$ cat config.mk
export PLATFORM = asap7
export DESIGN_NAME = instr_fetch_unit
export DESIGN_NICKNAME = d
export VERILOG_FILES = /design/src/rtl/instr_fetch_unit.sv
export SDC_FILE = /design/constraint.sdc
export NUM_CORES = 1
export LEC_CHECK = 0
export BUFFER_PORTS_ARGS = -buffer_cell BUFx4_ASAP7_75t_R
export CAP_MARGIN = 25
export CELL_PAD_IN_SITES_DETAIL_PLACEMENT = 0
export CELL_PAD_IN_SITES_GLOBAL_PLACEMENT = 1
export CORE_ASPECT_RATIO = 1.75
export CORE_MARGIN = 2
export CORE_UTILIZATION = 30
export CORNER = TC
export DETAILED_ROUTE_END_ITERATION = 8
export PLACE_DENSITY_LB_ADDON = 0.1
export SLEW_MARGIN = 25
export SYNTH_ARGS = -nofsm -noshare
export SYNTH_HDL_FRONTEND = slang
export SYNTH_SLANG_ARGS = --single-unit
$ cat constraint.sdc
# times in ps, capacitances in fF
create_clock -name clk -period 950 [get_ports clk]
set_input_delay 95 -clock clk [delete_from_list [all_inputs] [get_ports clk]]
set_output_delay 95 -clock clk [all_outputs]
set_load 1 [all_outputs]
$ cat src/rtl/instr_fetch_unit.sv
// Instruction fetch unit: credit-limited bus requester with an in-order response
// FIFO, branch flush and discard of stale in-flight responses.
module instr_fetch_unit #(
  parameter int unsigned            ADDR_WIDTH = 32,
  parameter int unsigned            INST_WIDTH = 32,
  parameter int unsigned            FIFO_DEPTH = 2,
  parameter logic [ADDR_WIDTH-1:0]  BOOT_ADDR  = '0
) (
  input  logic                  clk,
  input  logic                  rst,
  input  logic                  branch_i,
  input  logic [ADDR_WIDTH-1:0] branch_addr_i,
  input  logic                  ready_i,
  output logic                  valid_o,
  output logic [INST_WIDTH-1:0] instr_o,
  output logic [ADDR_WIDTH-1:0] pc_o,
  output logic                  err_o,
  output logic                  instr_req_o,
  output logic [ADDR_WIDTH-1:0] instr_addr_o,
  input  logic                  instr_gnt_i,
  input  logic                  instr_rvalid_i,
  input  logic [INST_WIDTH-1:0] instr_rdata_i,
  input  logic                  instr_err_i
);

  localparam int unsigned PTR_W = $clog2(FIFO_DEPTH);
  localparam int unsigned CNT_W = PTR_W + 1;
  localparam int unsigned SUM_W = CNT_W + 1;
  localparam logic [ADDR_WIDTH-1:0] STEP = ADDR_WIDTH'(4);

  typedef enum logic [1:0] {IDLE, REQ, REDIR} state_t;

  state_t                state_q;
  logic [ADDR_WIDTH-1:0] fetch_addr_q;
  logic [ADDR_WIDTH-1:0] redir_addr_q;
  logic [ADDR_WIDTH-1:0] resp_pc_q;
  logic [CNT_W-1:0]      out_cnt_q;
  logic [CNT_W-1:0]      disc_cnt_q;
  logic [CNT_W-1:0]      occ_q;
  logic [PTR_W-1:0]      rd_ptr_q;
  logic [PTR_W-1:0]      wr_ptr_q;

  logic [INST_WIDTH-1:0] mem_instr [FIFO_DEPTH];
  logic [ADDR_WIDTH-1:0] mem_pc    [FIFO_DEPTH];
  logic                  mem_err   [FIFO_DEPTH];

  logic             gnt_acc;
  logic             rv_drop;
  logic             push;
  logic             pop;
  logic             credit;
  logic             head_from_in;
  logic [CNT_W-1:0] out_nxt;
  logic [CNT_W-1:0] occ_nxt;
  logic [CNT_W-1:0] disc_nxt;
  logic [PTR_W-1:0] rd_nxt;

  assign instr_addr_o = fetch_addr_q;

  // Next-cycle bookkeeping; a branch flushes the FIFO and marks everything in flight stale.
  always_comb begin
    gnt_acc      = instr_req_o & instr_gnt_i;
    rv_drop      = instr_rvalid_i & (branch_i | (disc_cnt_q != '0));
    push         = instr_rvalid_i & ~rv_drop & (occ_q != CNT_W'(FIFO_DEPTH));
    pop          = valid_o & ready_i & ~branch_i;
    out_nxt      = out_cnt_q + CNT_W'(gnt_acc) - CNT_W'(instr_rvalid_i);
    occ_nxt      = occ_q + CNT_W'(push) - CNT_W'(pop);
    disc_nxt     = disc_cnt_q - CNT_W'(instr_rvalid_i && (disc_cnt_q != '0))
                   + CNT_W'(gnt_acc && (state_q == REDIR));
    rd_nxt       = rd_ptr_q + PTR_W'(pop);
    head_from_in = push && (occ_q == CNT_W'(pop));
    if (branch_i) begin
      occ_nxt  = '0;
      disc_nxt = out_nxt;
      rd_nxt   = wr_ptr_q;
    end
    credit = (SUM_W'(occ_nxt) + SUM_W'(out_nxt)) < SUM_W'(FIFO_DEPTH);
  end

  // FIFO storage needs no reset; occupancy qualifies it.
  always_ff @(posedge clk) begin
    if (push) begin
      mem_instr[wr_ptr_q] <= instr_rdata_i;
      mem_pc[wr_ptr_q]    <= resp_pc_q;
      mem_err[wr_ptr_q]   <= instr_err_i;
    end
  end

  always_ff @(posedge clk) begin
    if (rst) begin
      state_q      <= IDLE;
      instr_req_o  <= 1'b0;
      fetch_addr_q <= BOOT_ADDR;
      redir_addr_q <= BOOT_ADDR;
      resp_pc_q    <= BOOT_ADDR;
      out_cnt_q    <= '0;
      disc_cnt_q   <= '0;
      occ_q        <= '0;
      rd_ptr_q     <= '0;
      wr_ptr_q     <= '0;
      valid_o      <= 1'b0;
      instr_o      <= '0;
      pc_o         <= '0;
      err_o        <= 1'b0;
    end else begin
      out_cnt_q  <= out_nxt;
      disc_cnt_q <= disc_nxt;
      occ_q      <= occ_nxt;
      rd_ptr_q   <= rd_nxt;
      wr_ptr_q   <= wr_ptr_q + PTR_W'(push);
      valid_o    <= (occ_nxt != '0);

      if (branch_i) begin
        resp_pc_q <= branch_addr_i;
      end else if (push) begin
        resp_pc_q <= resp_pc_q + STEP;
      end

      // Head entry: straight from the bus when the FIFO drains to empty this cycle.
      if (head_from_in) begin
        instr_o <= instr_rdata_i;
        pc_o    <= resp_pc_q;
        err_o   <= instr_err_i;
      end else if (occ_nxt != '0) begin
        instr_o <= mem_instr[rd_nxt];
        pc_o    <= mem_pc[rd_nxt];
        err_o   <= mem_err[rd_nxt];
      end

      unique case (state_q)
        IDLE: begin
          if (branch_i) begin
            fetch_addr_q <= branch_addr_i;
          end
          if (credit) begin
            state_q     <= REQ;
            instr_req_o <= 1'b1;
          end
        end
        REQ: begin
          if (gnt_acc) begin
            fetch_addr_q <= branch_i ? branch_addr_i : fetch_addr_q + STEP;
            state_q      <= credit ? REQ : IDLE;
            instr_req_o  <= credit;
          end else if (branch_i) begin
            redir_addr_q <= branch_addr_i;
            state_q      <= REDIR;
          end
        end
        REDIR: begin
          // The held request still goes out; the newest target follows it.
          if (branch_i) begin
            redir_addr_q <= branch_addr_i;
          end
          if (gnt_acc) begin
            fetch_addr_q <= branch_i ? branch_addr_i : redir_addr_q;
            state_q      <= credit ? REQ : IDLE;
            instr_req_o  <= credit;
          end
        end
        default: begin
          state_q     <= IDLE;
          instr_req_o <= 1'b0;
        end
      endcase
    end
  end

endmodule

### After elaboration in Yosys (flattened, before gate mapping)

Memories as Yosys holds them, arrays and structs flattened.
Cells that the tools add are included.

| storage, ports and cells | value |
|---|---|
| register bits | 173 |
| memories kept | 3 |
| RAM bits | 130 |

| operators by class | value |
|---|---|
| reduce and logical (&&, ||, !) cells | 15 |
| order comparisons | 1 |
| bitwise logic cells | 9 |
| equal/unequal tests | 11 |
| multiplexer cells | 30 |
| add/sub/neg operators | 11 |

Memory list:

| memory | words | bits a word | read ports | clocked after memory_dff | write ports | line | source |
|---|---|---|---|---|---|---|---|
| mem_instr | 2 | 32 | 1 | 0 | 1 | 43 | `logic [INST_WIDTH-1:0] mem_instr [FIFO_DEPTH];` |
| mem_pc | 2 | 32 | 1 | 0 | 1 | 44 | `logic [ADDR_WIDTH-1:0] mem_pc [FIFO_DEPTH];` |
| mem_err | 2 | 1 | 1 | 0 | 1 | 45 | `logic mem_err [FIFO_DEPTH];` |

Operators by type and width:

| cell | count |
|---|---|
| two-way mux 32 bit | 12 |
| case mux 32 bit (3 select lines) | 1 |
| adder 32 x 3 -> 32 bit, second input constant | 2 |
| case mux 32 bit (2 select lines) | 1 |
| two-way mux 2 bit | 6 |
| inequality test 2 bit, second input constant | 6 |
| nonzero test 2 bit | 5 |
| two-way mux 1 bit | 8 |
| adder 2 x 1 -> 2 bit | 3 |
| bitwise AND 1 bit | 6 |
| case mux 2 bit (3 select lines) | 1 |
| subtractor 2 x 1 -> 2 bit | 3 |
| AND reduction 2 bit | 2 |
| AND reduction 4 bit | 1 |
| adder 2 x 2 -> 3 bit | 1 |
| logical AND 1 bit | 3 |
| less-than comparator 3 x 2 -> 1 bit, second input constant | 1 |
| inequality test 3 bit, second input constant | 1 |
| AND reduction 3 bit | 1 |
| nonzero test 3 bit | 1 |
| adder 1 bit | 2 |
| == test 2 x 1 -> 1 bit | 1 |
| == test 2 x 1 -> 1 bit, second input constant | 1 |
| == test 2 bit, second input constant | 1 |
| 6 further kinds | 7 |

### Longest topological paths before layout

Gate-level depths: netlist of run 1.

| depth | value |
|---|---|
| depth after elaboration | 14 |
| gate-level depth with buffers | 11 |

### Worst setup path before layout of run 1

Ideal clock, no wire load.

| timing path | value |
|---|---|
| path type | input to register |
| start | input port instr_rvalid_i |
| end | register instr_o[17] |
| stages on the path | 11 |
| buffers on the path | 4 |
| library setup time | 20.4 ps |
| arrival | 389.0 ps |
| slack | 540.6 ps |
| required time | 929.6 ps |
| cell sequence | BUFx3 NAND2x1 OR3x1 AO21x1 BUFx3 XNOR2x1 AO221x1 BUFx2 BUFx2 OA211x2 AOI211x1 |

| between the ends | value |
|---|---|
| word-level cells in the longest chain between the ends | 9 |

Ends and longest elaborated chain:

| what | line | source |
|---|---|---|
| start, declared | 21 | `input logic instr_rvalid_i,` |
| bitwise AND 1 bit | 63 | `rv_drop = instr_rvalid_i & (branch_i \| (disc_cnt_q != '0));` |
| inverter 1 bit | 64 | `push = instr_rvalid_i & ~rv_drop & (occ_q != CNT_W'(FIFO_DEPTH));` |
| bitwise AND 1 bit (*) (2 in series) | 64 |  |
| adder 2 x 1 -> 2 bit | 67 | `occ_nxt = occ_q + CNT_W'(push) - CNT_W'(pop);` |
| subtractor 2 x 1 -> 2 bit | 67 |  |
| two-way mux 2 bit | 72 | `if (branch_i) begin` |
| nonzero test 2 bit | 124 | `end else if (occ_nxt != '0) begin` |
| nonzero test 2 bit (no line) | - |  |
| end signal, assigned | 121 | `instr_o <= instr_rdata_i;` |
| end signal, assigned | 125 | `instr_o <= mem_instr[rd_nxt];` |
| end, declared | 15 | `output logic [INST_WIDTH-1:0] instr_o,` |

Every way passes the cells marked *; elsewhere a longest branch is shown, timed or not.
A chain may end at the register's enable or synchronous reset.

### Worst setup path after layout of run 1

| timing path | value |
|---|---|
| start | register disc_cnt_q[0] |
| end | register pc_o[6] |

| between the ends | value |
|---|---|
| word-level cells in the longest chain between the ends | 11 |

Ends and longest elaborated chain:

| what | line | source |
|---|---|---|
| start, declared | 38 | `logic [CNT_W-1:0] disc_cnt_q;` |
| start signal, assigned | 107 | `disc_cnt_q <= disc_nxt;` |
| nonzero test 2 bit (*) | 63 |  |
| OR 1 bit (*) | 63 |  |
| bitwise AND 1 bit (*) | 63 |  |
| inverter 1 bit (*) | 64 |  |
| bitwise AND 1 bit (*) (2 in series) | 64 |  |
| adder 2 x 1 -> 2 bit | 67 |  |
| subtractor 2 x 1 -> 2 bit | 67 |  |
| two-way mux 2 bit | 72 |  |
| nonzero test 2 bit | 124 |  |
| nonzero test 2 bit (no line) | - |  |
| end signal, assigned | 122 | `pc_o <= resp_pc_q;` |
| end signal, assigned | 126 | `pc_o <= mem_pc[rd_nxt];` |
| end, declared | 16 | `output logic [ADDR_WIDTH-1:0] pc_o,` |

Marks and branches as above.

==> impl_metrics.env, run 1 <==
export IMPL_status="finished, final reports clean"
export IMPL_min_path_type="input port to flop"
export IMPL_whs_ps=33.61
export IMPL_io_pins=170
export IMPL_yosys_top_cells_area="DFFHQNx1 (39%), AO21x1 (7.1%), OA211x2 (6.3%)"
export IMPL_mappedNetlistArea_sq_um=224.8
export IMPL_ctsRootBufferMaster="BUFx8"
export IMPL_layout_nets=1867
export IMPL_critPathMaxStageDelay_ps=97
export IMPL_setup_slack_ps=407.3
export IMPL_tightest_slew_ps=224.8
export IMPL_r2r_end="pc_o[6]"
export IMPL_grt_pass1_vias=14366
export IMPL_hp_start="instr_rdata_i[25]"
export IMPL_syn_avg_cell_area_sq_um=0.1300
export IMPL_ant_nets=0
export IMPL_viasPerCell=7.600
export IMPL_synth_top_area_share_pct=39.30
export IMPL_crit_start="disc_cnt_q[0]"
export IMPL_post_cts_resized=0
export IMPL_post_route_drc_count=0
export IMPL_routabilityCongestion=0.5309
export IMPL_yosys_warnings=1
export IMPL_tns_ps=0
export IMPL_post_place_ws_ps=350.2
export IMPL_synth_top_area_cell="DFFHQNx1"
export IMPL_fmax_mhz=1843
export IMPL_cp_num_cells=8
export IMPL_ir_worst_vdd_mv=2.157
export IMPL_grt_max_degree=105
export IMPL_yosysSeqAreaShare_pct=39.30
export IMPL_netlist_top_cells_count="DFFHQNx1 (303), AO21x1 (182), INVx1 (153)"
export IMPL_cts_htree_levels=1
export IMPL_vias=15755
export IMPL_first_pass_iters=4
export IMPL_holdBufCountCts=0
export IMPL_routedWlPerCell_um=2.844
export IMPL_r2r_start="disc_cnt_q[0]"
export IMPL_cp_arrival_ps=615
export IMPL_yosys_most_used_dff="DFFHQNx1"
export IMPL_clock_path_buffers=3
export IMPL_r2r_worst_path_cells=8
export IMPL_p_leak_nw=211.5
export IMPL_cts_clk_slew_worst_paths_ps=20
export IMPL_row_count=133
export IMPL_clock_sinks=303
export IMPL_rsz0062_at_grt="false"
export IMPL_cp_start_kind="flop"
export IMPL_coreArea_sq_um=740.8
export IMPL_start_util_pct=30.35
export IMPL_end_kind="flop"
export IMPL_timing_final_crit_period_ps=542.7
export IMPL_ys_seq_elements=303
export IMPL_final_fill_count=3452
export IMPL_dieArea_sq_um=992.9
export IMPL_dieHeight_um=40.21
export IMPL_area_growth_pct=10.50
export IMPL_layout_drive_gt1_share_pct=30.94
export IMPL_synthArstFlopShare_pct=0
export IMPL_maxCapViolCount=0
export IMPL_synth_fp_nets=1800
export IMPL_grt_ovfl_total=0
export IMPL_critPathTopFamily="compound AO/OA/AOI/OAI gates"
export IMPL_n_antenna_cell=0
export IMPL_cts_made_buffers=18
export IMPL_powerDensity_nw_per_um2=6022
export IMPL_cts_setup_buffers=0
export IMPL_clk_latency_ps=92
export IMPL_relSlewSlack_pct=29.75
export IMPL_cp_cell_sequence="NAND2x1, OR3x1, AO21x1, XNOR2x1, AO221x1, BUFx3, OA211x2, AOI211x1"
export IMPL_ys_types=41
export IMPL_slowest_stage="AO221x1"
export IMPL_synth_most_common_cell="DFFHQNx1"
export IMPL_place_hpwl_mm=3.917
export IMPL_clock_skew_ps=11.15
export IMPL_io_buffer_count=169
export IMPL_wl_mm=5.896
export IMPL_die_width_um=24.69
export IMPL_grt_usage_pct=6.894
export IMPL_total_power_mw=1.496
export IMPL_fin_crit_sh_pct=57.12
export IMPL_hold_depth=2
export IMPL_cts_tree="built"
export IMPL_critPathMaxFanout=38
export IMPL_path_buf_inv=1
export IMPL_syn_inst=1729
export IMPL_first_iter_violations=264
export IMPL_crit_required_ps=1023
export IMPL_hold_path_endpoint="mem_instr[0][25]"
export IMPL_critical_path_class="flop to flop"
export IMPL_setup_viol=0
export IMPL_hold_violations=0
export IMPL_slew_violations=0
export IMPL_grt_first_pass_wirelength_mm=8.801
export IMPL_r2r_setup_slack_ps=407
metrics by stage:
| stage | instance area [sq um] | util [%] | cells |
|---|---|---|---|
| floorplan | 224.8 | - | 1729 |
| global placement | 241.1 | 32.55 | 2040 |
| detailed placement | 241.4 | 32.59 | 2042 |
| CTS | 248.4 | 33.53 | 2073 |
| global route | 248.4 | 33.53 | 2073 |
| finish | 248.4 | 33.53 | 2073 |
cells by family after synthesis:
| family | count (synthesis) | share of synthesized area, % |
|---|---|---|
| compound gates | 607 | 31.63 |
| xor+xnor | 14 | 1.005 |
| fa+ha+maj | 1 | 0.05837 |
| buf+inv | 301 | 7.867 |
| flops | 303 | 39.30 |
| simple gates | 503 | 20.13 |
sequential cells by signal (all words and copies together), names as in the netlist, 32 cells and up:
register / flops
pc_o: 32
resp_pc_q: 32
mem_pc: 64
mem_instr: 64
instr_addr_o: 32
redir_addr_q: 32
instr_o: 32
where the power goes:
group | internal [mW] | switching, mW | total, mW
registers | 0.593 | 0.0921 | 0.685
logic | 0.286 | 0.242 | 0.528
clock network | 0.139 | 0.144 | 0.282
total | 1.02 | 0.478 | 1.50
layer usage:
metal / part of all wire, % / GRT usage [%] / wire, um / up-vias
M1: - / - / - / 6151
M2: 43 / 16.39 / 2519 / 8899
M3: 48 / 14.10 / 2834 / 642
M4: 7.6 / 1.920 / 451 / 63
M5: 1.5 / 0.9507 / 91 / 0
M6: 0 / 0 / 0 / 0
M7: 0 / 0 / 0 / -
cell type report:
| type | count | area (sq um) | area share [%] |
|---|---|---|---|
| inverter | 153 | 6.707 | 2.700 |
| clock buffer | 24 | 6.153 | 2.477 |
| sequential | 303 | 88.35 | 35.57 |
| tap | 266 | 7.757 | 3.123 |
| clock inverter | 7 | 0.8602 | 0.3463 |
| multi-input combinational | 1125 | 118.8 | 47.81 |
| timing repair buffer | 195 | 19.81 | 7.977 |
cell usage in the layout, fill, tap and decap left out, types with 6 or more instances in the layout:
cell      count
AO21x1      182
AOI21x1      76
NOR2x1      101
AND2x2       88
OR2x2        36
OR5x1        11
OAI22x1      21
AO22x1        9
OA211x2     121
DFFHQNx1    303
BUFx4       169
OA21x2       57
OAI21x1      17
BUFx3        21
OR4x1        23
AO221x1       7
XNOR2x2      12
AOI211x1     69
NAND2x1     131
AOI22x1       9
OR3x1        35
OA22x2        6
INVx1       152
BUFx16f      16
AND3x1       67
AO32x1       19
worst max-delay path by stage:
stage	to	slack (ps)
after floorplan	instr_o[17]	541
final	pc_o[6]	407
after CTS	pc_o[15]	404
after detailed placement	instr_o[24]	350
after global placement	instr_o[4]	351
after global routing	instr_o[25]	377
Note: power is estimated with default switching activity, not from simulation.
==> run 2, diff against run 1 <==
Settings changed: ABC_AREA from default to 1.
Clock period 950 ps to 460 ps, I/O delays scaled along.
==> run 2 against run 1 <==
Compared with the run above: power increased by 130%; synthesized area increased by 3.0%; setup slack got worse by 380 ps; die area increased by 2.6%; clock skew decreased by 0.64 ps; register-to-register slack got worse by 380 ps; sequential power increased by 110%; clock power increased by 120%; critical path depth increased by 5.
==> impl_metrics.env, run 2 <==
export IMPL_placedCellCount=2304
export IMPL_routabilityCongestion=0.5379
export IMPL_fin_crit_sh_pct=93.57
export IMPL_internal_power_mw=2.314
export IMPL_m4WireLength_um=368
export IMPL_first_pass_iters=3
export IMPL_slew_violations=0
export IMPL_grt_ovfl_total=0
export IMPL_clock_skew_ps=10.52
export IMPL_die_width_um=25.00
export IMPL_slowest_stage="DFFHQNx1"
export IMPL_final_common_cell="AO21x1"
export IMPL_dieArea_sq_um=1019
export IMPL_yosys_most_used_dff="DFFHQNx1"
export IMPL_ys_types=34
export IMPL_routedWlPerCell_um=2.460
export IMPL_path_buf_inv=4
export IMPL_grt_max_degree=63
export IMPL_ctsRootBufferMaster="BUFx8"
export IMPL_wl_m2_mm=2.362
export IMPL_min_path_type="input port to flop"
export IMPL_power_frac_seq_pct=41.8
export IMPL_io_buffer_count=169
export IMPL_rsz0062_at_grt="false"
export IMPL_cp_start_kind="flop"
export IMPL_critPathTopFamily="simple AND/OR/NAND/NOR gates"
export IMPL_largestRegisters="mem_instr: 64 flops, mem_pc: 64 flops"
export IMPL_cts_made_buffers=18
export IMPL_syn_avg_cell_area_sq_um=0.1190
export IMPL_tns_ps=0
export IMPL_synth_top_area_cell="DFFHQNx1"
export IMPL_critical_path_class="flop to flop"
export IMPL_switching_share_pct=32.48
export IMPL_cts_clk_slew_worst_paths_ps=17
export IMPL_n_antenna_cell=0
export IMPL_synth_top_area_share_pct=38.17
export IMPL_yosys_warnings=1
export IMPL_yosys_top_cells_area="DFFHQNx1 (38%), AO21x1 (13%), NOR2x1 (9.5%)"
export IMPL_netlist_top_cells_count="AO21x1 (341), DFFHQNx1 (303), INVx1 (259)"
export IMPL_combPwrFrac_pct=40.1
export IMPL_layout_drive_gt1_share_pct=29.07
export IMPL_p_leak_nw=234.6
export IMPL_wl_mm=5.970
export IMPL_instances_no_fill=2427
export IMPL_clk_latency_ps=92
export IMPL_yosysSeqAreaShare_pct=38.17
export IMPL_dieHeight_um=40.75
export IMPL_grt_usage_pct=6.876
export IMPL_critPathMaxFanout=58
export IMPL_synth_most_common_cell="AO21x1"
export IMPL_crit_start="occ_q[1]"
export IMPL_cp_cell_sequence="INVx1, NAND2x1, NAND2x1, OAI21x1, AOI21x1, INVx1, NAND2x1, NAND2x1, NAND2x2, INVx2, BUFx6f, AO21x1, AOI21x1"
export IMPL_ys_seq_elements=303
export IMPL_m3_length_mm=3.114
export IMPL_tightest_slew_ps=203.1
export IMPL_syn_inst=1945
export IMPL_hold_violations=0
export IMPL_relSlewSlack_pct=36.52
export IMPL_synth_fp_nets=2016
export IMPL_r2r_start="occ_q[1]"
export IMPL_power_switching_mw=1.113
export IMPL_crit_required_ps=527
export IMPL_end_kind="flop"
export IMPL_viasPerCell=6.737
export IMPL_crit_top_cell="NAND2x1"
export IMPL_p_clk_share_pct=18.1
export IMPL_fmax_mhz=2323
export IMPL_cts_tree="built"
export IMPL_mappedNetlistArea_sq_um=231.5
export IMPL_ant_nets=0
export IMPL_maxCapViolCount=0
export IMPL_hp_start="instr_rdata_i[3]"
export IMPL_start_util_pct=30.39
export IMPL_cts_setup_buffers=0
export IMPL_critPathMaxStageDelay_ps=60
export IMPL_vias=16351
export IMPL_synthArstFlopShare_pct=0
export IMPL_row_count=135
export IMPL_coreArea_sq_um=761.7
export IMPL_final_cell_mix="AO21x1 (340), DFFHQNx1 (303), INVx1 (258), NOR2x1 (251), OA21x2 (197)"
export IMPL_layout_nets=2217
export IMPL_area_growth_pct=14.98
export IMPL_status="finished, final reports clean"
export IMPL_cp_arrival_ps=498
export IMPL_cts_htree_levels=1
export IMPL_place_hpwl_mm=4.390
export IMPL_setup_viol=0
export IMPL_first_iter_violations=304
export IMPL_ir_worst_vdd_mv=4.534
export IMPL_grt_pass1_vias=15255
export IMPL_clock_sinks=303
export IMPL_post_route_drc_count=0
export IMPL_grt_first_pass_wirelength_mm=8.928
export IMPL_clock_path_buffers=3
export IMPL_timing_final_crit_period_ps=430.4
export IMPL_powerDensity_nw_per_um2=12880
export IMPL_io_pins=170
run 2: cells by family (layout without fill, tap and decap cells):
group	Yosys count	count (layout)	share of synthesized area [%]
AND/OR/NAND/NOR	504	504	19.67
AO/OA/AOI/OAI	730	730	31.77
XOR/XNOR	16	16	1.109
flip-flops	303	303	38.17
buffers and inverters	392	604	9.278
run 2: area by class of cell:
cell class | instances | area (sq um)
clock buffer | 28 | 7.305
clock inverter | 3 | 0.2187
fill | 3695 | 495.6
inverter | 262 | 11.55
multi-input combinational | 1250 | 121.7
sequential | 303 | 88.35
tap | 270 | 7.873
timing repair buffer | 311 | 29.20
run 2: layer usage:
metal | share of wire (%) | GRT usage [%] | up-vias
M7 | 0 | 0 | -
M6 | 0 | 0 | 0
M5 | 2.1 | 1.189 | 0
M4 | 6.2 | 1.668 | 85
M3 | 52 | 15.40 | 506
M2 | 40 | 14.76 | 9006
M1 | - | - | 6754
run 2: power by group through the flow:
stage | registers (mW) | clock network [mW] | logic (mW)
final | 1.43 | 0.621 | 1.37
after global routing | 1.45 | 0.657 | 1.45
after CTS | 1.44 | 0.635 | 1.39
after detailed placement | 1.47 | 0 | 1.37
after global placement | 1.46 | 0 | 1.37
after floorplan | 1.44 | 0 | 1.15
run 2: timing repair:
item	CTS	global route
setup endpoints to repair	0	0
endpoints found under the hold margin	115	9
resized for setup	0	0
hold buffers	85	7
run 2: worst paths after layout:
check / endpoint / slack, ps / depth (start not counted)
hold / removal: mem_instr[0][3] / 7 / 3
hold reg to reg: redir_addr_q[19] / 53 / 1
setup reg to reg: instr_o[28] / 30 / 13
setup / recovery: instr_o[28] / 30 / 13
run 2: stage by stage:
step           utilization [%]  area (sq um)  power (mW)  hold slack, ps  setup slack [ps]
2_1_floorplan                -         231.5       2.594           51.07             112.9
3_3_place_gp             33.07         251.9       2.831           52.16             63.78
3_5_place_dp             33.07         251.9       2.838           53.04             60.68
4_1_cts                  34.87         265.6       3.463        0.007425             50.36
5_1_grt                  34.94         266.2       3.560          0.3304             8.515
6_report                 34.94         266.2       3.428           6.567             29.57
run 2: tightest hold or removal path, delay by kind of cell:
family / cells / cell delay, ps
buffers and inverters: 2 / 41
AO/OA/AOI/OAI: 1 / 21
==> run 3, diff against run 2 <==
Clock period 460 ps to 450 ps, I/O delays scaled along.
==> run 3 against run 2 <==
Compared with the run above: cell count about the same; non-clock buffer count shrank 3; critical endpoint is now instr_o[29]; critical path type unchanged; worst hold slack got worse by 0.34 ps.
==> impl_metrics.env, run 3 (synthesis gave the netlist of run 2 again) <==
export IMPL_status="finished, final reports clean"
export IMPL_cp_cell_sequence="INVx1, NAND2x1, NAND2x1, OAI21x1, AOI21x1, INVx1, NAND2x1, NAND2x1, NAND2x2, INVx2, BUFx6f, AO21x1, AOI21x1"
export IMPL_grt_ovfl_total=0
export IMPL_n_antenna_cell=0
export IMPL_critical_path_class="flop to flop"
export IMPL_slowest_stage="DFFHQNx1"
export IMPL_area_growth_pct=15.12
export IMPL_cts_made_buffers=18
export IMPL_p_leak_nw=235.9
export IMPL_maxCapViolCount=0
export IMPL_clock_skew_ps=9.152
export IMPL_end_kind="flop"
export IMPL_cp_arrival_ps=491
export IMPL_hold_violations=0
export IMPL_r2r_worst_path_cells=13
export IMPL_rsz0062_at_grt="false"
export IMPL_grt_pass1_vias=15249
export IMPL_r2r_setup_slack_ps=27
export IMPL_clock_path_buffers=3
export IMPL_powerDensity_nw_per_um2=13180
export IMPL_tightest_slew_ps=190.3
export IMPL_layout_nets=2214
export IMPL_timing_final_crit_period_ps=423.4
export IMPL_critPathMaxStageDelay_ps=61
export IMPL_ir_worst_vdd_mv=4.092
export IMPL_start_util_pct=30.39
export IMPL_internal_power_mw=2.373
export IMPL_tns_ps=0
export IMPL_critPathMaxFanout=58
export IMPL_fmax_mhz=2362
export IMPL_relSlewSlack_pct=40.54
export IMPL_power_switching_mw=1.140
export IMPL_p_clk_share_pct=18.3
export IMPL_clock_sinks=303
export IMPL_hold_depth=3
export IMPL_coreArea_sq_um=761.7
export IMPL_wl_mm=6.028
export IMPL_place_hpwl_mm=4.423
export IMPL_r2r_end="instr_o[29]"
export IMPL_setup_viol=0
export IMPL_io_buffer_count=169
export IMPL_io_pins=170
export IMPL_clk_latency_ps=91
export IMPL_dieHeight_um=40.75
export IMPL_r2r_start="occ_q[1]"
export IMPL_row_count=135
export IMPL_ctsRootBufferMaster="BUFx8"
export IMPL_die_width_um=25.00
export IMPL_viasPerCell=6.784
export IMPL_grt_max_degree=59
export IMPL_layout_drive_gt1_share_pct=29.00
export IMPL_cts_htree_levels=1
export IMPL_dieArea_sq_um=1019
export IMPL_combPwrFrac_pct=40.0
export IMPL_min_path_type="input port to flop"
export IMPL_crit_required_ps=518
export IMPL_crit_top_cell="NAND2x1"
export IMPL_ant_nets=0
export IMPL_post_cts_resized=0
export IMPL_fin_crit_sh_pct=94.10
export IMPL_vias=16451
export IMPL_first_pass_iters=4
export IMPL_cts_tree="built"
export IMPL_power_frac_seq_pct=41.7
export IMPL_hold_path_endpoint="instr_addr_o[18]"
export IMPL_final_cell_mix="AO21x1 (340), DFFHQNx1 (303), INVx1 (258), NOR2x1 (251), OA21x2 (197)"
export IMPL_holdBufCountCts=86
export IMPL_grt_usage_pct=6.957
export IMPL_largestRegisters="mem_instr: 64 flops, mem_pc: 64 flops"
export IMPL_switching_share_pct=32.44
export IMPL_post_route_drc_count=0
export IMPL_final_common_cell="AO21x1"
export IMPL_cp_start_kind="flop"
export IMPL_first_iter_violations=283
export IMPL_hp_start="branch_addr_i[18]"
export IMPL_utilization_pct=34.98
export IMPL_cts_clk_slew_worst_paths_ps=18
export IMPL_routedWlPerCell_um=2.486
export IMPL_routabilityCongestion=0.5338
export IMPL_grt_first_pass_wirelength_mm=9.004
export IMPL_slew_violations=0
export IMPL_cts_setup_buffers=0
## run 3: how the worst max path moves through the flow
stage / cells past startpoint / slack, ps / from / endpoint
5_1_grt: 13 / 3 / occ_q[1] / pc_o[7]
3_3_place_gp: 14 / 34 / branch_i / pc_o[4]
2_1_floorplan: 14 / 103 / occ_q[1] / instr_o[26]
3_5_place_dp: 14 / 35 / branch_i / instr_o[26]
6_report: 13 / 27 / occ_q[1] / instr_o[29]
4_1_cts: 13 / 31 / occ_q[1] / pc_o[1]
## run 3: layout make-up
cell class	instances	area, sq um
clock buffer	28	7.348
clock inverter	4	0.3353
fill	3698	495.3
inverter	262	11.55
multi-input combinational	1250	121.7
sequential	303	88.35
tap	270	7.873
timing repair buffer	308	29.36
## run 3: critical path: cells and delay by family (launching register included)
family | cells | cell delay [ps]
AOI/OAI and AO/OA | 4 | 101
and+or+nand+nor | 5 | 116
buffers and inverters | 4 | 90
DFF | 1 | 61
## run 3: power by group through the flow
| stage | logic [mW] | clock network, mW | registers (mW) |
|---|---|---|---|
| final | 1.40 | 0.643 | 1.47 |
| after CTS | 1.42 | 0.658 | 1.47 |
| after floorplan | 1.17 | 0 | 1.48 |
| after global routing | 1.49 | 0.680 | 1.48 |
| after global placement | 1.40 | 0 | 1.50 |
| after detailed placement | 1.40 | 0 | 1.50 |
## run 3: through the flow
stage          worst slack, ps  instance area (sq um)  instances  hold slack [ps]  power, mW
5_1_grt                  3.456                  266.5       2425            1.145      3.652
3_5_place_dp             35.10                  252.5       2306            53.02      2.901
6_report                 26.56                  266.5       2425            6.231      3.513
4_1_cts                  31.27                  266.4       2424           0.4689      3.550
3_3_place_gp             34.29                  252.5       2306            52.27      2.895
2_1_floorplan            102.9                  231.5       1945            51.07      2.651
## run 3: metal layers
| metal | GRT usage (%) | wire, um | vias to the layer above |
|---|---|---|---|
| M7 | 0 | 0 | - |
| M6 | 0 | 0 | 0 |
| M5 | 1.228 | 124 | 0 |
| M4 | 1.580 | 362 | 86 |
| M3 | 15.79 | 3197 | 503 |
| M2 | 14.74 | 2344 | 9113 |
| M1 | - | - | 6749 |
